`src/rtl/uart_pkg.sv`:
```
// Shared UART definitions: parity encodings, frame geometry, receive states
// and the parity check used by the deframer.
package uart_pkg;

  localparam int         UART_FRAME_BITS = 11;
  localparam logic [1:0] PAR_NONE        = 2'b00;
  localparam logic [1:0] PAR_ODD         = 2'b01;
  localparam logic [1:0] PAR_EVEN        = 2'b10;

  typedef enum logic [2:0] {
    IDLE   = 3'd0,
    START  = 3'd1,
    DATA   = 3'd2,
    PARITY = 3'd3,
    STOP   = 3'd4,
    BREAK  = 3'd5
  } rx_state_e;

  // True when the received parity slot disagrees with the configured scheme.
  function automatic logic parity_mismatch(input logic [1:0] setting,
                                           input logic [7:0] data,
                                           input logic       p);
    case (setting)
      PAR_ODD:  return p != ~^data;
      PAR_EVEN: return p != ^data;
      PAR_NONE: return 1'b0;
      default:  return 1'b0;
    endcase
  endfunction

endpackage

```
`src/rtl/uart_rx_bit_timer.sv`:
```
// Bit-period counter for the UART receiver; ticks at the half-period (start
// bit centre) or at the full period, and restarts whenever clr is high.
module uart_rx_bit_timer (
  input  logic        clk,
  input  logic        rst_n,
  input  logic        clr,
  input  logic        half_sel,
  input  logic [31:0] period,
  output logic        tick
);

  logic [31:0] cnt_q;
  logic [31:0] cnt_d;
  logic [31:0] target_s;

  // Compare point and next count.
  always_comb begin
    target_s = half_sel ? ((period >> 1) - 32'd1) : (period - 32'd1);
    tick     = (cnt_q == target_s);
    cnt_d    = clr ? 32'd0 : (cnt_q + 32'd1);
  end

  // Counter register.
  always_ff @(posedge clk) begin
    if (!rst_n) begin
      cnt_q <= 32'd0;
    end else begin
      cnt_q <= cnt_d;
    end
  end

endmodule

```
`src/rtl/uart_rx_deframer.sv`:
```
// UART receive deframer: synchronises rx_data, centre-samples the 11-bit frame
// and presents each byte with parity/framing status on a 1-cycle strobe.
module uart_rx_deframer
  import uart_pkg::*;
#(
  parameter int unsigned DATA_BITS  = 8,
  parameter int unsigned MIN_PERIOD = 4
) (
  input  logic                 clk,
  input  logic                 rst_n,
  input  logic                 rx_data,
  input  logic [1:0]           cfg_parity_setting,
  input  logic [31:0]          cfg_clkSpeed_over_bdRate,
  output logic [DATA_BITS-1:0] rx_data_word,
  output logic                 rx_valid,
  output logic                 rx_parity_err,
  output logic                 rx_frame_err,
  output logic                 rx_busy
);

  localparam logic [2:0] LAST_BIT = 3'(UART_FRAME_BITS - 4);

  rx_state_e            state_q, state_d;
  logic                 sync1_q, rx_s_q;
  logic [31:0]          period_q, period_d;
  logic [1:0]           par_q, par_d;
  logic [DATA_BITS-1:0] shreg_q, shreg_d;
  logic [2:0]           bit_idx_q, bit_idx_d;
  logic                 perr_q, perr_d;
  logic [DATA_BITS-1:0] word_q, word_d;
  logic                 valid_q, valid_d;
  logic                 perr_out_q, perr_out_d;
  logic                 ferr_q, ferr_d;
  logic                 busy_q, busy_d;
  logic                 tick_s, clr_s, half_sel_s;

  // The counter idles cleared and restarts after every sample point.
  assign clr_s      = tick_s | (state_q == IDLE) | (state_q == BREAK);
  assign half_sel_s = (state_q == START);

  uart_rx_bit_timer u_timer (
    .clk      (clk),
    .rst_n    (rst_n),
    .clr      (clr_s),
    .half_sel (half_sel_s),
    .period   (period_q),
    .tick     (tick_s)
  );

  // Next-state, datapath and output decode.
  always_comb begin
    state_d    = state_q;
    period_d   = period_q;
    par_d      = par_q;
    shreg_d    = shreg_q;
    bit_idx_d  = bit_idx_q;
    perr_d     = perr_q;
    word_d     = word_q;
    valid_d    = 1'b0;
    perr_out_d = perr_out_q;
    ferr_d     = ferr_q;
    case (state_q)
      IDLE: begin
        if (!rx_s_q) begin
          state_d  = START;
          period_d = (cfg_clkSpeed_over_bdRate < 32'(MIN_PERIOD)) ?
                     32'(MIN_PERIOD) : cfg_clkSpeed_over_bdRate;
          par_d    = cfg_parity_setting;
        end else begin
          state_d = IDLE;
        end
      end
      START: begin
        if (tick_s) begin
          state_d   = rx_s_q ? IDLE : DATA;
          bit_idx_d = 3'd0;
        end else begin
          state_d = START;
        end
      end
      DATA: begin
        if (tick_s) begin
          shreg_d   = {rx_s_q, shreg_q[DATA_BITS-1:1]};
          bit_idx_d = bit_idx_q + 3'd1;
          state_d   = (bit_idx_q == LAST_BIT) ? PARITY : DATA;
        end else begin
          state_d = DATA;
        end
      end
      PARITY: begin
        if (tick_s) begin
          perr_d  = parity_mismatch(par_q, shreg_q, rx_s_q);
          state_d = STOP;
        end else begin
          state_d = PARITY;
        end
      end
      STOP: begin
        if (tick_s) begin
          word_d     = shreg_q;
          valid_d    = 1'b1;
          perr_out_d = perr_q;
          ferr_d     = ~rx_s_q;
          state_d    = rx_s_q ? IDLE : BREAK;
        end else begin
          state_d = STOP;
        end
      end
      BREAK: begin
        // A held-low line must return high before a new start is recognised.
        if (rx_s_q) begin
          state_d = IDLE;
        end else begin
          state_d = BREAK;
        end
      end
      default: state_d = IDLE;
    endcase
    busy_d = (state_d != IDLE);
  end

  // State, synchroniser and output registers.
  always_ff @(posedge clk) begin
    if (!rst_n) begin
      state_q    <= IDLE;
      sync1_q    <= 1'b1;
      rx_s_q     <= 1'b1;
      period_q   <= 32'd0;
      par_q      <= 2'b00;
      shreg_q    <= '0;
      bit_idx_q  <= 3'd0;
      perr_q     <= 1'b0;
      word_q     <= '0;
      valid_q    <= 1'b0;
      perr_out_q <= 1'b0;
      ferr_q     <= 1'b0;
      busy_q     <= 1'b0;
    end else begin
      state_q    <= state_d;
      sync1_q    <= rx_data;
      rx_s_q     <= sync1_q;
      period_q   <= period_d;
      par_q      <= par_d;
      shreg_q    <= shreg_d;
      bit_idx_q  <= bit_idx_d;
      perr_q     <= perr_d;
      word_q     <= word_d;
      valid_q    <= valid_d;
      perr_out_q <= perr_out_d;
      ferr_q     <= ferr_d;
      busy_q     <= busy_d;
    end
  end

  assign rx_data_word  = word_q;
  assign rx_valid      = valid_q;
  assign rx_parity_err = perr_out_q;
  assign rx_frame_err  = ferr_q;
  assign rx_busy       = busy_q;

endmodule

```
`config.mk`:
```
export PLATFORM = asap7
export DESIGN_NAME = uart_rx_deframer
export DESIGN_NICKNAME = d
export VERILOG_FILES = /design/src/rtl/uart_pkg.sv /design/src/rtl/uart_rx_bit_timer.sv /design/src/rtl/uart_rx_deframer.sv
export SDC_FILE = /design/constraint.sdc
export NUM_CORES = 1
export LEC_CHECK = 0
export BUFFER_PORTS_ARGS = -buffer_cell BUFx3_ASAP7_75t_R
export CAP_MARGIN = 30
export CORE_MARGIN = 1
export CORE_UTILIZATION = 40
export CORNER = BC
export DETAILED_ROUTE_END_ITERATION = 7
export HOLD_SLACK_MARGIN = 10.0
export PLACE_DENSITY = 0.61
export SETUP_SLACK_MARGIN = 20.0
export SLEW_MARGIN = 20
export SYNTH_ARGS = -nofsm -noshare
export SYNTH_HDL_FRONTEND = slang
export SYNTH_SLANG_ARGS = --single-unit
```
`constraint.sdc`:
```
# times in ps, capacitances in fF
create_clock -name clk -period 1100 [get_ports clk]
set_clock_uncertainty 15 [all_clocks]
set_input_delay 220 -clock clk [delete_from_list [all_inputs] [get_ports clk]]
set_output_delay 220 -clock clk [all_outputs]
set_load 5 [all_outputs]
```
==> impl.org, run 1 <==
** Cells and area
- After filler insertion, the fill cell instance count of the layout stands at between 1,000 and 1,500.
- Ant. Diodes :: 0
- Compared with the post-synthesis result, the final layout area differs by 6.13%.
- Of the cells placed in the final design, the portion with a size suffix greater than 1 is 37.7%.
- Summing all non-filler instances in the final layout gives an area of 103 sq um.
- After the last flow step, the layout net total stands at around 810.
- Registers take 27.7 sq um.
- The finished layout holds between 800 and 900 standard cells, fillers aside.
- Total area of multi-input combinational cells :: 62.8 sq um
- Final design utilization :: 43.1%

** Detailed routing
- After detailed routing, the number of remaining DRC violations is 0.
- Average wire per standard cell :: between 2 and 2.5 um
- Via Count :: around 7,200
- In this run the remaining antenna-violating nets after routing total 0.
- Vias per cell :: 8.14
- The first detailed-routing pass took 4 iterations.
- Total wirelength of the detailed-routed design :: 2.14 mm
- Starting DRC count in detailed routing :: 217

** Worst setup path
- Reg-to-reg slack, setup :: roughly 480 ps
- Worst setup SP type :: flip-flop
- Kind of end point of the critical path :: flip-flop
- Maximum fanout along the worst path :: 33
- Data arrives at the worst endpoint at 653 ps.
- At the worst endpoint, the required time is 1135 ps.
- Type of the worst setup path :: flip-flop to flip-flop

** Yosys
- Of all cell types, the one taking the most synthesized area is DFFHQNx1_ASAP7_75t_R.
- Share of the synthesized area in the top cell type :: 28.6%
- Synthesis produced 762 cells.
- For this run, the number of Yosys warnings is 1.
- In this run the mean area of a mapped cell was approximately 0.13 sq um.
- Synthesized cell area :: about 97 sq um
- Number of nets produced by synthesis :: 799
- Counting flops and latches in the post-synthesis netlist gives 95.
- After synthesis, the netlist uses 37 different library cells.
- Most area-consuming cells after synthesis :: DFFHQNx1_ASAP7_75t_R, OA211x2_ASAP7_75t_R, XNOR2x2_ASAP7_75t_R, NAND2x1_ASAP7_75t_R, AND3x1_ASAP7_75t_R
- Sequential elements use 28.6% of the synthesized area.
- In the synthesized netlist the async set-or-reset flop fraction comes to 0%.
- In the synthesized netlist the dominant register cell turns out to be DFFHQNx1_ASAP7_75t_R.

** CTS
- Number of buffers created by CTS :: 9
- Number of buffers on the longest clock path :: 2
- TritonCTS built the clock tree.
- Gates resized during post-CTS repair numbered 0.
- Clock-pin slew was measured on the worst setup and hold paths at 25 ps.
- Once the clock tree was built, the setup fixing pass inserted 0 buffers.
- The clock net in this run drives a total of 95 sinks.
- The root buffer cell chosen for the clock tree is BUFx4_ASAP7_75t_R.
- The clock tree synthesis step divided the H-tree into 3 levels.
- In this run, post-CTS hold repair placed 0 buffers.
- Clk Latency, worst-skew pair :: 53 ps

** GRT
- Largest net degree at the start of global routing :: 64
- Summed over all layers, the global routing overflow is 0.
- Across every metal layer, demand over resource in global routing totals under 10%.
- First-pass GRT wire length :: 3.34 mm
- The via count of the first global-routing pass came to approximately 6,600.

** Die
- Chip width :: 17.6 um
- Die area :: 308 sq um
- Initial standard-cell utilization of the core :: between 40% and 50%
- Total I/O pin count :: 49
- DIE HEIGHT :: 17.6 um
- Placement Rows :: 57
- Placeable Area :: 239 sq um

** Timing
- The clock period could shrink to 618 ps.
- Max-slew violation total from the final report :: 0
- Setup slack after layout :: 482 ps
- Final hold analysis gives a worst-case slack of 16.1 ps.
- Worst Max-Slew Pin Slew :: between 150 and 200 ps
- Slew headroom :: 40.4%
- Final hold violation count :: 0
- Final Setup Violations :: 0
- Post-route clock period utilization :: 56.1%
- Derived from the worst setup path, the maximum achievable clock frequency is between 1.5 and 2 GHz.
- Unrepaired setup endpoints after global routing :: false
- After routing, the total negative slack on setup checks comes to 0 ps.

** Power
- Internal power comes to 213 uW.
- Portion of total power attributed to combinational logic :: 31.4%
- Flop pwr share :: 42.8%
- The completed layout was analyzed and its total power is 320 uW.
- In this run, the clock network consumes 25.8% of the power.
- Summed over all nets, the switching power comes to between 100 and 150 uW.
- Peak supply drop :: around 0.0009 V
- Leakage power summed over all cells :: 67.7 nW
- Areal power density over the cells :: 3120 nW/um^2
- Switching portion of total power :: 33.6%

** Placed design
- After legalization and detailed placement, the total HPWL measured about 1.7 mm.
- Total placed instance area :: 100 sq um
- Timing analysis after detailed placement gives a worst setup slack of 487 ps.
- Counting tap cells, the placed design contains a total of 873 instances.
- During placement, the flow inserted port buffers numbering 48.
- Routability-driven placement finished with a final weighted congestion of 0.603.

** Hold path
- The min-delay analysis places its worst path in the category flip-flop to flip-flop.

** Run
- Max-cap violations in this run came to 0.

** Outcome
- The run finished with clean final reports.
-- cell usage in the layout, fill, tap and decap left out, drive strengths merged --
cell      n
OA21     31
AND4     40
AND5     17
XNOR2    37
AO21     51
OR5       9
NAND2    63
XOR2     18
AO32      1
AO211     2
OAI21    17
OA22      4
AOI21    11
OR2      25
NOR3      7
CKINVDC   3
AOI211    3
OR3      23
OA31     12
NOR2     12
AND3     51
OA211    68
NAND3     9
DFFHQN   95
AO31      3
OR4      16
AO22      3
AO221     3
AOI221    3
INV      56
BUF      58
AND2     24
-- metal layers --
metal  GRT usage, %  wire, um
M3             16.6      1030
M4             2.07       170
M7                0         0
M6                0         0
M5             1.37        29
M2             20.7       902
-- flip-flops by register name, summed over array words and instances, names as in the netlist --
name,flops
par_q,2
period_q,32
rx_s_q,1
rx_frame_err,1
sync1_q,1
shreg_q,8
rx_data_word,8
rx_busy,1
rx_valid,1
rx_parity_err,1
state_q,3
perr_q,1
bit_idx_q,3
u_timer.cnt_q,32
-- cells by family after synthesis --
group           after synthesis  synth area share (%)
buf+inv                     104                  6.58
compound gates              212                  26.1
simple gates                296                  29.6
flops                        95                  28.6
xor+xnor                     55                  9.12
-- area by class of cell --
cell class | instances | area share, %
Tap cell | 114 | 3.23
Clock inverter | 7 | 1.42
Multi-Input combinational cell | 563 | 61.1
Inverter | 52 | 2.26
Sequential cell | 95 | 27.0
Timing Repair Buffer | 49 | 4.17
Clock buffer | 9 | 0.894
-- path summary, 6_finish.rpt --
path / end / cells after the start / from
max: u_timer.cnt_q[18]$_SDFF_PP0_ / 11 / state_q[2]$_SDFF_PN0_
min: rx_s_q$_SDFF_PN1_ / 1 / sync1_q$_SDFF_PN1_
max reg2reg: u_timer.cnt_q[18]$_SDFF_PP0_ / 11 / state_q[2]$_SDFF_PN0_
min reg2reg: rx_s_q$_SDFF_PN1_ / 1 / sync1_q$_SDFF_PN1_
-- synthesized netlist by cell type (11+ instances only) --
cell,number
DFFHQNx1_ASAP7_75t_R,95
OA211x2_ASAP7_75t_R,68
NAND2x1_ASAP7_75t_R,63
AND3x1_ASAP7_75t_R,51
AO21x1_ASAP7_75t_R,51
INVx1_ASAP7_75t_R,49
BUFx2_ASAP7_75t_R,42
AND4x1_ASAP7_75t_R,40
XNOR2x2_ASAP7_75t_R,36
OA21x2_ASAP7_75t_R,31
OR2x2_ASAP7_75t_R,25
AND2x2_ASAP7_75t_R,24
OR3x1_ASAP7_75t_R,22
XOR2x2_ASAP7_75t_R,18
AND5x1_ASAP7_75t_R,17
OAI21x1_ASAP7_75t_R,17
OR4x1_ASAP7_75t_R,16
NOR2x1_ASAP7_75t_R,12
OA31x2_ASAP7_75t_R,12
AOI21x1_ASAP7_75t_R,11
-- worst max-delay path, stage by stage (launching register included) --
cell,delay (ps)
DFFHQNx1_ASAP7_75t_R,113
INVx2_ASAP7_75t_R,57
OR3x1_ASAP7_75t_R,84
AO21x1_ASAP7_75t_R,47
OA211x2_ASAP7_75t_R,38
XNOR2x2_ASAP7_75t_R,22
AND5x1_ASAP7_75t_R,30
AND5x1_ASAP7_75t_R,31
AND5x1_ASAP7_75t_R,37
INVx1_ASAP7_75t_R,11
OA211x2_ASAP7_75t_R,52
OA211x2_ASAP7_75t_R,51
-- power by group through the flow --
stage                     Combinational [mW]  Clock (mW)  Sequential, mW
after floorplan                       0.0900           0           0.141
after global placement                0.0992           0           0.142
after detailed placement              0.0998           0           0.142
after CTS                              0.100      0.0833           0.137
after global routing                   0.104      0.0868           0.137
final                                  0.101      0.0826           0.137
Note: power is estimated with default switching activity, not from simulation.
==> run 2, diff against run 1 <==
--- a/config.mk
+++ b/config.mk
@@ -12,7 +12,7 @@
 export CORNER = BC
 export DETAILED_ROUTE_END_ITERATION = 7
 export HOLD_SLACK_MARGIN = 10.0
-export PLACE_DENSITY = 0.61
+export PLACE_DENSITY = 0.63
 export SETUP_SLACK_MARGIN = 20.0
 export SLEW_MARGIN = 20
 export SYNTH_ARGS = -nofsm -noshare
==> constraint.sdc (replaced) <==
# times in ps, capacitances in fF
create_clock -name clk -period 520 [get_ports clk]
set_clock_uncertainty 15 [all_clocks]
set_input_delay 104 -clock clk [delete_from_list [all_inputs] [get_ports clk]]
set_output_delay 104 -clock clk [all_outputs]
set_load 5 [all_outputs]
==> run 2 against run 1 <==
  * Critical path depth rose by 1
  * Register-to-register slack got worse by 440 ps
  * Design area rose by 0.71%
  * Core utilization rose by 0.31 points
  * Hold slack got worse by 2.4 ps
  * First-iteration DRC count rose by 3.2%
  * Combinational power rose by 110%
  * Non-clock buffer count rose by 8
  * Cell count rose by 0.90%
  * Largest power group unchanged
  * Sequential share of layout area fell by 0.19 points
  * Routed wire length fell by 0.56%
  * Flip-flop and latch count did not move
==> impl.org, run 2 (same netlist as run 1, synthesis figures left out) <==
** Timing
- Shortest period the worst path allows :: 473 ps (was 618 ps)
- Worst Max-Slew Pin Slew :: 130 ps (was 191 ps)
- The final setup TNS came to 0 ps (unchanged).
- The final number of max-transition violations was 0 (unchanged).
- The post-route clock period utilization was 91.0% (was 56.1%).
- Slew headroom :: 59.4% (was 40.4%)
- Unrepaired setup endpoints after global routing :: false (unchanged)
- The maximum clock frequency is 2.11 GHz (was 1.62 GHz).
- The final-report setup violation count is 0 (unchanged).
- The final worst hold slack was 13.7 ps (was 16.1 ps).
- Final hold violation count :: 0 (unchanged)

** Worst setup path
- Type of the worst setup path :: flip-flop to flip-flop (unchanged)
- The endpoint of the most critical register-to-register path is u_timer.cnt_q[31]$_SDFF_PP0_ (was u_timer.cnt_q[18]$_SDFF_PP0_).
- The required time of the worst setup path came to 555 ps (was 1135 ps).
- Cell with the largest stage delay on the worst path :: AND4x1_ASAP7_75t_R (was DFFHQNx1_ASAP7_75t_R)
- The reg2reg setup slack came to 47 ps (was 482 ps).
- Critical R2R Launch :: state_q[1]$_SDFF_PN0_ (was state_q[2]$_SDFF_PN0_)
- List of cells traversed by the critical path: BUFx3, AND4x1, OA21x2, AND4x1, AND4x1, XNOR2x2, AND5x1, AND5x1, INVx1, OA211x2, BUFx3, AND2x2 (was INVx2, OR3x1, AO21x1, OA211x2, XNOR2x2, AND5x1, AND5x1, AND5x1, INVx1, OA211x2, OA211x2).
- Kind of end point of the critical path :: flip-flop (unchanged)
- Worst path max stage delay :: 56 ps (was 113 ps)
- Worst reg-to-reg path cell count :: 12 (was 11)
- The largest driver fanout on the critical path was 32 (was 33).
- Crit path arrival time :: 508 ps (was 653 ps)
- By instance count, the cell type seen most on the critical path is AND4x1_ASAP7_75t_R.
- Worst setup SP type :: flip-flop (unchanged)

** GRT
- First-pass GRT wire length :: 3.26 mm (was 3.34 mm)
- The all-layer global routing usage was 8.30% (was 8.40%).
- Vias in the first global route :: 6,077 (was 6,587)
- The maximum number of pins on one net before global-route repair was 64 (unchanged).
- The total congestion overflow after global routing is 0 (unchanged).

** CTS
- Clk sink count :: 95 (unchanged)
- TritonCTS clock tree :: done (unchanged)
- The number of hold-repair buffers added at the cts stage came to 0 (unchanged).
- Clock transition at the registers of the reported paths :: 24 ps (was 25 ps)
- The clock tree root buffer cell is BUFx4_ASAP7_75t_R (unchanged).
- The H-tree depth reported by CTS was 3 (unchanged).
- Number of buffers on the longest clock path :: 2 (unchanged)
- The clock latency reported for the late side of the worst-skew pair was 52 ps (was 53 ps).
- The number of buffers inserted to repair setup after CTS came to 0 (unchanged).
- The total clock buffers created by CTS came to 9 (unchanged).
- The post-cts gate resize count is 0 (unchanged).

** Power
- The share of power burned in registers came to 41.2% (was 42.8%).
- Portion of total power attributed to combinational logic :: 30.5% (was 31.4%)
- The total power divided by cell area was 6760 nW/um^2 (was 3120 nW/um^2).
- Peak supply drop :: 0.00228 V (was 0.000910 V)
- The internal power is 483 uW (was 213 uW).
- Switching portion of total power :: 31.0% (was 33.6%)
- Clock share of power :: 28.3% (was 25.8%)
- Leakage power summed over all cells :: 69.2 nW (was 67.7 nW)
- The switching power total came to 217 uW (was 108 uW).

** Run
- Maximum Capacitance Violations :: 0 (unchanged)

** Detailed routing
- The DRC violation total after the first TritonRoute iteration was 224 (was 217).
- The final routed wire length divided by cell count came to 2.37 um (was 2.40 um).
- The total detailed-routing wirelength was 2.13 mm (was 2.14 mm).
- The DRC violations left is 0 (unchanged).
- Vias per cell :: 7.96 (was 8.14)
- First drt pass iteration count :: 4 (unchanged)
- The post-route antenna net violation count is 0 (unchanged).
- The count of vias placed by the detailed router was 7,144 (was 7,239).

** Die
- Initial standard-cell utilization of the core :: 40.6% (unchanged)
- The number of top-level pins came to 49 (unchanged).
- Die area :: 308 sq um (unchanged)
- Placement Rows :: 57 (unchanged)
- Chip width :: 17.6 um (unchanged)
- DIE HEIGHT :: 17.6 um (unchanged)
- The core outline area came to 239 sq um (unchanged).

** Cells and area
- Total area of multi-input combinational cells :: 62.8 sq um (unchanged)
- Most frequent standard cell in the layout excluding fill and tap cells :: DFFHQNx1_ASAP7_75t_R (unchanged)
- The relative area change from synthesis to final layout came to 6.88% (was 6.13%).
- The sequential standard cell area is 27.7 sq um (unchanged).
- The share of post-route cells with drive strength above 1 was 38.3% (was 37.7%).
- The final non-filler cell total came to 897 (was 889).
- # nets final :: 815 (was 807)
- Ant. Diodes :: 0 (unchanged)
- Top flop regs :: period_q x32, u_timer.cnt_q x32 (unchanged)
- Commonest cells after routing, fill and taps aside :: DFFHQNx1_ASAP7_75t_R, OA211x2_ASAP7_75t_R, NAND2x1_ASAP7_75t_R, BUFx3_ASAP7_75t_R (was DFFHQNx1_ASAP7_75t_R, OA211x2_ASAP7_75t_R, NAND2x1_ASAP7_75t_R, AND3x1_ASAP7_75t_R, AO21x1_ASAP7_75t_R)
- The number of inserted filler cells in the final layout came to 1,209 (was 1,184).

** Outcome
- Status :: finished clean (unchanged)

** Hold path
- End point of the worst hold path :: rx_s_q$_SDFF_PN1_ (unchanged)
- Hold depth :: 1 (unchanged)
- Worst min-delay path startpoint :: sync1_q$_SDFF_PN1_ (unchanged)
- Class of the tightest hold or removal check :: flip-flop to flip-flop (unchanged)

** Placed design
- Number of cells in the design after placement :: 881 (was 873)
- Total half-perimeter wirelength after legalization and detailed placement :: 1.64 mm (was 1.66 mm)
- The count of input and output buffers is 48 (unchanged).
- The final weighted congestion in routability-driven placement is 0.569 (was 0.603).
[run 2: area by class of cell]
| type | count | area share (%) |
|---|---|---|
| timing repair buffer | 57 | 4.87 |
| clock inverter | 5 | 0.733 |
| sequential | 95 | 26.8 |
| tap | 114 | 3.21 |
| multi-input combinational | 563 | 60.6 |
| clock buffer | 11 | 1.54 |
| inverter | 52 | 2.24 |
[run 2: metrics by stage]
| stage | power [mW] | cell area [sq um] | utilization [%] | setup WS (ps) |
|---|---|---|---|---|
| floorplan | 0.488 | 96.8 | - | 108 |
| global placement | 0.512 | 101 | 42.4 | 60.7 |
| detailed placement | 0.512 | 101 | 42.4 | 53.8 |
| CTS | 0.701 | 104 | 43.4 | 53.4 |
| global route | 0.718 | 104 | 43.4 | 35.8 |
| finish | 0.700 | 104 | 43.4 | 46.9 |
[run 2: critical path: cells and delay by family, from the launching register on]
| family | cells | cell delay (ps) |
|---|---|---|
| xor+xnor | 1 | 23 |
| flops | 1 | 44 |
| buf+inv | 3 | 80 |
| compound gates | 2 | 73 |
| simple gates | 6 | 219 |
[run 2: how the worst max path moves through the flow]
stage                               start                      endpoint  cells after the start
floorplan           state_q[2]$_SDFF_PN0_  u_timer.cnt_q[18]$_SDFF_PP0_                     14
global placement    state_q[2]$_SDFF_PN0_       shreg_q[7]$_SDFFE_PN0P_                     10
detailed placement  state_q[1]$_SDFF_PN0_  u_timer.cnt_q[31]$_SDFF_PP0_                     12
CTS                 state_q[1]$_SDFF_PN0_  u_timer.cnt_q[31]$_SDFF_PP0_                     12
global route        state_q[1]$_SDFF_PN0_  u_timer.cnt_q[31]$_SDFF_PP0_                     12
finish              state_q[1]$_SDFF_PN0_  u_timer.cnt_q[31]$_SDFF_PP0_                     12
[run 2: power groups by stage]
stage,registers [mW],clock network [mW],logic (mW)
floorplan,0.298,0,0.190
global placement,0.300,0,0.212
detailed placement,0.300,0,0.212
CTS,0.289,0.200,0.212
global route,0.289,0.208,0.221
finish,0.289,0.198,0.213
[run 2: routing by layer]
layer | vias up | wire length (um) | share of wire [%] | track usage, %
M7 | - | 0 | 0 | 0
M6 | 0 | 0 | 0 | 0
M5 | 0 | 33 | 1.6 | 1.33
M4 | 41 | 151 | 7.1 | 1.95
M3 | 357 | 990 | 47 | 15.5
M2 | 3928 | 950 | 45 | 21.6
M1 | 2818 | - | - | -
